**src/rtl/au_neg_mp_seq_pkg.sv**
```systemverilog
// Shared helpers for the word-serial multi-precision negator:
// ceiling log2 and the derived word-counter width.
package au_neg_mp_seq_pkg;

    function automatic int clog2(input int value);
        int result;
        result = 0;
        for (int k = 0; k < 32; k++) begin
            if ((32'sd1 <<< result) < value) begin
                result = result + 1;
            end else begin
                result = result;
            end
        end
        return result;
    endfunction

    // Counter must hold 0..NWORDS-1 and never collapse to zero bits.
    function automatic int cnt_width(input int nwords);
        return (clog2(nwords) < 1) ? 1 : clog2(nwords);
    endfunction

endpackage

```
**src/rtl/au_neg_mp_seq_neg.sv**
```systemverilog
// Single-word two's-complement negate: bit i flips when any lower bit is set.
// ARCH selects how the lower-bit OR prefix is built (ripple / Kogge-Stone / Sklansky).
module au_neg_mp_seq_neg
    import au_neg_mp_seq_pkg::*;
#(
    parameter int WIDTH = 8,
    parameter int ARCH  = 0
) (
    input  logic [WIDTH-1:0] x_i,
    output logic [WIDTH-1:0] neg_o
);

    localparam int LEVELS = clog2(WIDTH);

    logic [WIDTH-1:0] pfx_s;
    logic [WIDTH-1:0] tmp_s;

    // Inclusive OR prefix: pfx_s[i] = |x_i[i:0].
    always_comb begin
        pfx_s = x_i;
        tmp_s = x_i;
        case (ARCH)
            1: begin
                for (int l = 0; l < LEVELS; l++) begin
                    tmp_s = pfx_s;
                    for (int i = 0; i < WIDTH; i++) begin
                        if (i >= (1 << l)) begin
                            pfx_s[i] = tmp_s[i] | tmp_s[i - (1 << l)];
                        end else begin
                            pfx_s[i] = tmp_s[i];
                        end
                    end
                end
            end
            2: begin
                for (int l = 0; l < LEVELS; l++) begin
                    tmp_s = pfx_s;
                    for (int i = 0; i < WIDTH; i++) begin
                        if (((i >> l) & 1) == 1) begin
                            pfx_s[i] = tmp_s[i] | tmp_s[((i >> l) << l) - 1];
                        end else begin
                            pfx_s[i] = tmp_s[i];
                        end
                    end
                end
            end
            default: begin
                for (int i = 1; i < WIDTH; i++) begin
                    pfx_s[i] = pfx_s[i-1] | x_i[i];
                end
            end
        endcase
    end

    // Negation keeps bits up to and including the lowest set bit, inverts the rest.
    always_comb begin
        neg_o    = x_i;
        neg_o[0] = x_i[0];
        for (int i = 1; i < WIDTH; i++) begin
            neg_o[i] = x_i[i] ^ pfx_s[i-1];
        end
    end

endmodule

```
**src/rtl/au_neg_mp_seq.sv**
```systemverilog
// Word-serial multi-precision two's complementer, LS word first, with the +1
// carry chained across cycles and zero / -MIN flags on the final word.
module au_neg_mp_seq
    import au_neg_mp_seq_pkg::*;
#(
    parameter int WIDTH  = 8,
    parameter int NWORDS = 4,
    parameter int ARCH   = 0
) (
    input  logic             clk,
    input  logic             rst,
    input  logic             clr,
    input  logic             in_valid,
    output logic             in_ready,
    input  logic [WIDTH-1:0] in_data,
    output logic             out_valid,
    input  logic             out_ready,
    output logic [WIDTH-1:0] out_data,
    output logic             out_last,
    output logic             out_zero,
    output logic             out_ovf
);

    localparam int               CNT_W    = cnt_width(NWORDS);
    localparam logic [CNT_W-1:0] CNT_LAST = CNT_W'(NWORDS - 1);
    localparam logic [WIDTH-1:0] MIN_WORD = WIDTH'(1) << (WIDTH - 1);

    logic [CNT_W-1:0] cnt_q, cnt_d;
    logic             cy_q, cy_d;
    logic             out_valid_q, out_valid_d;
    logic [WIDTH-1:0] out_data_q, out_data_d;
    logic             out_last_q, out_last_d;
    logic             out_zero_q, out_zero_d;
    logic             out_ovf_q, out_ovf_d;

    logic             xfer_s;
    logic             ci_s;
    logic             lst_s;
    logic             in_zero_s;
    logic             in_min_s;
    logic [WIDTH-1:0] neg_s;

    au_neg_mp_seq_neg #(.WIDTH(WIDTH), .ARCH(ARCH)) u_neg (
        .x_i   (in_data),
        .neg_o (neg_s)
    );

    assign in_ready  = !clr && (!out_valid_q || out_ready);
    assign xfer_s    = in_valid && in_ready;
    assign ci_s      = (cnt_q == '0) ? 1'b1 : cy_q;
    assign lst_s     = (cnt_q == CNT_LAST);
    assign in_zero_s = (in_data == '0);
    assign in_min_s  = (in_data == MIN_WORD);

    // Next-state: clr aborts the operand, otherwise load on transfer or drain on ready.
    always_comb begin
        cnt_d       = cnt_q;
        cy_d        = cy_q;
        out_valid_d = out_valid_q;
        out_data_d  = out_data_q;
        out_last_d  = out_last_q;
        out_zero_d  = out_zero_q;
        out_ovf_d   = out_ovf_q;
        if (clr) begin
            cnt_d       = '0;
            cy_d        = 1'b1;
            out_valid_d = 1'b0;
        end else if (xfer_s) begin
            // Once the carry dies, remaining words are just inverted.
            out_data_d  = ci_s ? neg_s : ~in_data;
            cy_d        = ci_s && in_zero_s;
            out_last_d  = lst_s;
            out_zero_d  = lst_s && ci_s && in_zero_s;
            out_ovf_d   = lst_s && ci_s && in_min_s;
            cnt_d       = lst_s ? '0 : cnt_q + CNT_W'(1);
            out_valid_d = 1'b1;
        end else if (out_ready) begin
            out_valid_d = 1'b0;
        end else begin
            out_valid_d = out_valid_q;
        end
    end

    // State and output register with synchronous reset.
    always_ff @(posedge clk) begin
        if (rst) begin
            cnt_q       <= '0;
            cy_q        <= 1'b1;
            out_valid_q <= 1'b0;
            out_data_q  <= '0;
            out_last_q  <= 1'b0;
            out_zero_q  <= 1'b0;
            out_ovf_q   <= 1'b0;
        end else begin
            cnt_q       <= cnt_d;
            cy_q        <= cy_d;
            out_valid_q <= out_valid_d;
            out_data_q  <= out_data_d;
            out_last_q  <= out_last_d;
            out_zero_q  <= out_zero_d;
            out_ovf_q   <= out_ovf_d;
        end
    end

    assign out_valid = out_valid_q;
    assign out_data  = out_data_q;
    assign out_last  = out_last_q;
    assign out_zero  = out_zero_q;
    assign out_ovf   = out_ovf_q;

endmodule
```
**config.mk**
```make
export PLATFORM = ihp-sg13g2
export DESIGN_NAME = au_neg_mp_seq
export DESIGN_NICKNAME = d
export VERILOG_FILES = /design/src/rtl/au_neg_mp_seq_pkg.sv /design/src/rtl/au_neg_mp_seq_neg.sv /design/src/rtl/au_neg_mp_seq.sv
export SDC_FILE = /design/constraint.sdc
export NUM_CORES = 1
export LEC_CHECK = 0
export BUFFER_PORTS_ARGS = -buffer_cell sg13g2_buf_2
export CELL_PAD_IN_SITES_DETAIL_PLACEMENT = 1
export CELL_PAD_IN_SITES_GLOBAL_PLACEMENT = 1
export CORE_MARGIN = 24
export CORE_UTILIZATION = 42
export CTS_BUF_LIST = sg13g2_buf_8
export DETAILED_ROUTE_END_ITERATION = 12
export GPL_ROUTABILITY_DRIVEN = 0
export PLACE_DENSITY = 0.88
export RECOVER_POWER = 50
export SLEW_MARGIN = 30
export SYNTH_ARGS = -nofsm -noshare
export SYNTH_HDL_FRONTEND = slang
export SYNTH_HIERARCHICAL = 1
export SYNTH_SLANG_ARGS = --single-unit
```
**constraint.sdc**
```tcl
create_clock -name clk -period 1.25 [get_ports clk]
set_clock_uncertainty 0.2 [all_clocks]
set_input_delay 0.125 -clock clk [delete_from_list [all_inputs] [get_ports clk]]
set_output_delay 0.125 -clock clk [all_outputs]
set_load 0.02 [all_outputs]
```
==> results of run 1 <==
through the flow:
stage          setup WS (ns)  cells  setup TNS [ns]  hold slack (ns)
6_report             0.05271    150               0         0.006857
3_3_place_gp         0.05365    141               0          0.07878
5_1_grt              0.02084    150               0          0.03107
4_1_cts              0.04997    150               0         0.002071
2_1_floorplan         0.1837    114               0         -0.02228
3_5_place_dp        -0.02068    141        -0.02837          0.08707
per-layer routing:
| layer | wire length (microns) | track usage (%) | part of all wire [%] |
|---|---|---|---|
| Metal2 | 2251 | 12.43 | 60 |
| Metal3 | 1441 | 6.623 | 39 |
| Metal4 | 34 | 0 | 0.91 |
| Metal5 | 14 | 0 | 0.37 |
flip-flops by register name, indices dropped and copies added, names as in the netlist:
register   count
cnt_q          2
cy_q           1
out_data       8
out_last       1
out_ovf        1
out_valid      1
out_zero       1
worst max-delay path by stage:
stage | start | endpoint | slack, ns | cells past startpoint
after detailed placement | in_data[1] | out_data[7] | -0.02 | 6
after global routing | in_valid | out_valid | 0.02 | 5
after global placement | in_data[1] | out_data[7] | 0.05 | 6
after CTS | rst | out_data[5] | 0.05 | 6
final | in_valid | out_valid | 0.05 | 5
after floorplan | in_data[0] | out_data[7] | 0.18 | 5
worst max-delay path: cells and delay by family:
kind	cells	cell delay (ns)
buf+inv	3	0.80
simple gates	2	0.08
where the power goes:
| part | internal, mW | switching (mW) |
|---|---|---|
| registers | 0.671 | 0.00759 |
| logic | 0.0473 | 0.0719 |
| clock network | 0.296 | 0.136 |
timing repair:
item                                    in CTS  in global routing
hold buffers                                 3                  0
resized for setup                            0                  1
endpoints found under the hold margin        4                  0
endpoints found under the setup margin       0                  3
placed cells by master (no fill, tap or decap), types with 6 or more instances in the layout:
master and instances:
tiehi 15, o21ai_1 8, nor3_1 9, xnor2_1 7, a21oi_1 17, nand2_1 6, buf_1 18, nand3_1 6
buf_2 14, dfrbpq_1 15
cells by family after synthesis:
family | count (synthesis) | synth area share [%]
XOR/XNOR | 9 | 8.090
flip-flops | 15 | 45.51
buffers and inverters | 6 | 4.607
other | 1 | 0.4494
AO/OA/AOI/OAI | 25 | 14.04
AND/OR/NAND/NOR | 44 | 27.30
cell type report:
class                           instances  area [sq um]
Tie cell                               15         108.9
Fill cell                             255          1433
Sequential cell                        15         734.8
Clock buffer                            5         117.9
Inverter                                1         5.443
Timing Repair Buffer                   35         306.6
Clock inverter                          1         5.443
Multi-Input combinational cell         78         798.3
==> results.json, run 1 <==
{
  "grt_max_degree": 9,
  "grt_pass1_wl_mm": 5.774,
  "portBuffers": 25,
  "fin_nets": 164,
  "synth_top_area_cell": "dfrbpq_1",
  "ctsLongestPathBuffers": 2,
  "p_leak_nw": 82.43,
  "tightestPinTransition_ns": 0.2090,
  "clkTransAtPathRegs_ns": 0.02,
  "die_w_microns": 110.0,
  "fmax_mhz": 835.2,
  "whs_endpoint": "out_ovf",
  "synth.most_common_cell": "a21oi_1",
  "worstSetupPathType": "primary input to flop",
  "ys_ff_latch": 15,
  "final-setup-viol-count": 0,
  "synth_flop_cell": "dfrbpq_1",
  "slew_violations": 0,
  "cts.sinks": 15,
  "cp_max_fo": 2,
  "timing.rr.start": "cnt_q[0]",
  "syn-instance-count": 100,
  "cts_tree": "done",
  "die_h_microns": 110.0,
  "ioPinCount": 26,
  "dpl_cell_area_sq_um": 1927,
  "fin_area_sq_um": 2077,
  "grt_pass1_vias": 870,
  "worst-endpoint-required_ns": 1.07,
  "root_buffer": "buf_8",
  "ir_drop_v": 0.006318,
  "tapCellCount": 0,
  "max_stage_delay_ns": 0.37,
  "fanout_violations": 0,
  "status": "finished clean",
  "relSlewSlack_pct": 91.67,
  "synth_area_per_cell_sq_um": 16.15,
  "critPathLaunchType": "primary input",
  "syn-cell-area_sq_um": 1615,
  "cp_cell_sequence": "buf_2 > dlygate4sd3_1 > nor2_1 > dlygate4sd3_1 > nor2b_1",
  "period_share_pct": 95.78,
  "layout_min_cycle_time_ns": 1.197,
  "cellPowerDensity_nw_per_um2": 592.0,
  "drive_gt1_share_pct": 17.33,
  "antennaDiodeCount": 0,
  "syn_to_final_growth_pct": 28.65,
  "worst_setup_path_end_kind": "flop",
  "postLayoutCoreUtil_pct": 59.17,
  "cp_common_cell": "dlygate4sd3_1",
  "synth.top_cell.area_share_pct": 45.51,
  "antenna_found_initial": 0,
  "fp-row-count": 15,
  "hold_viol": 0,
  "total_power_mw": 1.230,
  "cts_setup_buffers": 0,
  "finalWirelength_mm": 3.741,
  "die_area_sq_um": 12100,
  "rsz0062_at_grt": "false",
  "htreeDepth": 2,
  "grt_overflow_total": 0,
  "r2r_end": "out_data[2]",
  "whs_path_depth": 3,
  "wire_per_inst_microns": 24.94,
  "dr.first_iter.drc_count": 98,
  "arrival_ns": 1.02,
  "maxCapViolCount": 0,
  "ys_seq_area_share_pct": 45.51,
  "worst-r2r-setup-slack_ns": 0.14,
  "cts_buffers": 5,
  "hold_start": "in_data[7]",
  "core_sq_um": 3511,
  "crit_slowest_cell": "dlygate4sd3_1",
  "synth_commonest_cells": "a21oi_1, dfrbpq_1, nor3_1",
  "drc": 0,
  "hpwlAfterDp_mm": 2.916,
  "yosysUniqueCellTypes": 26,
  "yosys-top-cells-area": "dfrbpq_1, a21oi_1, xnor2_1",
  "vias": 868,
  "worstHoldPathType": "primary input to flop",
  "detail-route-antenna-nets": 0,
  "r2r_cells": 5,
  "dr.pass1.iters": 4,
  "ys_warn_count": 4,
  "clock_latency_ns": 0.14,
  "vias_per_cell": 5.787,
  "initial_utilization_pct": 45.99,
  "grt.total_usage_pct": 4.589
}
(Power assumes the default switching activity.)
==> run 2: changes to the inputs <==
--- a/config.mk
+++ b/config.mk
@@ -13,7 +13,7 @@
 export CTS_BUF_LIST = sg13g2_buf_8
 export DETAILED_ROUTE_END_ITERATION = 12
 export GPL_ROUTABILITY_DRIVEN = 0
-export PLACE_DENSITY = 0.88
+export PLACE_DENSITY = 0.8
 export RECOVER_POWER = 50
 export SLEW_MARGIN = 30
 export SYNTH_ARGS = -nofsm -noshare
==> results.json, run 2 (same netlist as run 1, synthesis figures left out) <==
{
  "cts_tree": "done",
  "fmax_mhz": 875.2,
  "vias_per_cell": 5.673,
  "worstHoldPathType": "primary input to flop",
  "grt_overflow_total": 0,
  "mostFrequentLayoutCells": "buf_1, a21oi_1, dfrbpq_1, tiehi, buf_2",
  "final-setup-viol-count": 0,
  "crit_family": "buffers and inverters",
  "layout_min_cycle_time_ns": 1.143,
  "cp_cell_sequence": "dlygate4sd3_1 > buf_2 > inv_1 > buf_2 > o21ai_1 > a21oi_1",
  "fanout_violations": 0,
  "wl_metal3_mm": 1.555,
  "worstSetupPathType": "primary input to flop",
  "ir_drop_v": 0.006817,
  "core_sq_um": 3511,
  "grt_max_degree": 9,
  "switchingPower_mw": 0.2177,
  "largest_reg_flops": 8,
  "cp_max_fo": 6,
  "busiest_layer": "Metal2",
  "status": "finished clean",
  "wire_per_inst_microns": 23.33,
  "crit_slowest_cell": "dlygate4sd3_1",
  "final_common_cell": "buf_1",
  "use_metal2_pct": 11.12,
  "ioPinCount": 26,
  "critPathBufInv": 4,
  "maxCapViolCount": 0,
  "tightestPinTransition_ns": 0.2013,
  "syn_to_final_growth_pct": 28.09,
  "place_inst": 142,
  "final.setup.tns_ns": 0,
  "p_leak_nw": 85.70,
  "rsz0062_at_grt": "false",
  "whs_path_depth": 3,
  "antenna_found_initial": 0,
  "clock_latency_ns": 0.14,
  "initial_utilization_pct": 45.99,
  "cts_buffers": 5,
  "metal3_usage_pct": 6.742,
  "cts.sinks": 15,
  "fp-row-count": 15,
  "critPathLaunchType": "primary input",
  "die_area_sq_um": 12100,
  "total_power_mw": 1.230,
  "drive_gt1_share_pct": 17.33,
  "hpwlAfterDp_mm": 2.786,
  "clkTransAtPathRegs_ns": 0.02,
  "p_int_mw": 1.012,
  "fillers": 245,
  "grt_use_metal4_pct": 0,
  "p_clk_share_pct": 35.5,
  "finalWirelength_mm": 3.500,
  "die_h_microns": 110.0,
  "wl_metal4_microns": 7,
  "grt_pass1_wl_mm": 5.695,
  "cp_common_cell": "buf_2",
  "detail-route-antenna-nets": 0,
  "period_share_pct": 91.41,
  "worst-endpoint-required_ns": 1.06,
  "arrival_ns": 0.95,
  "tapCellCount": 0,
  "cts_setup_buffers": 0,
  "comb_power_share_pct": 9.3,
  "antennaDiodeCount": 0,
  "whs_ns": 0.01328,
  "worst_setup_path_end_kind": "flop",
  "grt.total_usage_pct": 4.336,
  "cellPowerDensity_nw_per_um2": 594.8,
  "vias": 851,
  "drc": 0,
  "fin_nets": 164,
  "worstSetupPathDepth": 6,
  "htreeDepth": 2,
  "netSwitchingFraction_pct": 17.69,
  "relSlewSlack_pct": 91.97,
  "portBuffers": 25,
  "root_buffer": "buf_8",
  "fin_cells": 150,
  "r2r_cells": 5,
  "dr.first_iter.drc_count": 47,
  "slew_violations": 0,
  "grt_pass1_vias": 876,
  "routedLengthmetal2_mm": 1.937,
  "seqPwrFrac_pct": 55.2,
  "hold_viol": 0,
  "dr.pass1.iters": 4,
  "die_w_microns": 110.0,
  "ctsLongestPathBuffers": 2,
  "max_stage_delay_ns": 0.36
}
-- run 2: cell count changes in the layout (fill, tap and decap cells not counted) --
cell and delta:
dlygate4sd3_1 -1, buf_1 +1
-- run 2: worst paths after layout --
kind | slack, ns | end | from
worst max register to register | 0.16 | out_data[2] | cnt_q[0]
worst min register to register | 0.09 | out_data[0] | out_data[0]
worst min-delay path | 0.01 | out_ovf | in_data[7]
worst max-delay path | 0.11 | out_data[4] | rst
-- run 2: routing by layer --
layer,vias to the layer above,share of wire [%]
Metal1,451,-
Metal2,397,55
Metal3,3,44
Metal4,0,0.20
Metal5,-,0
-- run 2: tightest hold or removal path, cell delays in order --
cell	delay (ns)
buf_2	0.08
nand4_1	0.04
a21oi_1	0.06
-- run 2: repair_timing --
action	4_1_cts	5_1_grt
gates resized for setup	0	1
endpoints found under the setup margin	0	2
hold buffers	2	0
endpoints found under the hold margin	4	0
-- run 2: power groups by stage --
| stage | clock (mW) | combinational (mW) | sequential, mW |
|---|---|---|---|
| after floorplan | 0 | 0.0564 | 0.691 |
| after global placement | 0 | 0.112 | 0.683 |
| after detailed placement | 0 | 0.115 | 0.684 |
| after CTS | 0.445 | 0.120 | 0.679 |
| after global routing | 0.472 | 0.128 | 0.680 |
| final | 0.437 | 0.115 | 0.679 |
-- run 2: per-stage QoR --
stage	setup slack, ns	util [%]	instance area [sq um]
3_3_place_gp	0.05194	55.09	1934
5_1_grt	0.02714	58.91	2068
4_1_cts	0.05675	59.53	2090
6_report	0.1074	58.91	2068
2_1_floorplan	0.1837	-	1716
3_5_place_dp	0.03475	55.09	1934
-- run 2: final cells by class --
class / count / area, sq um / area share (%)
Inverter: 1 / 5.443 / 0.2632
Clock buffer: 5 / 117.9 / 5.702
Clock inverter: 1 / 5.443 / 0.2632
Multi-Input combinational cell: 78 / 798.3 / 38.60
Sequential cell: 15 / 734.8 / 35.53
Tie cell: 15 / 108.9 / 5.263
Timing Repair Buffer: 35 / 297.6 / 14.39
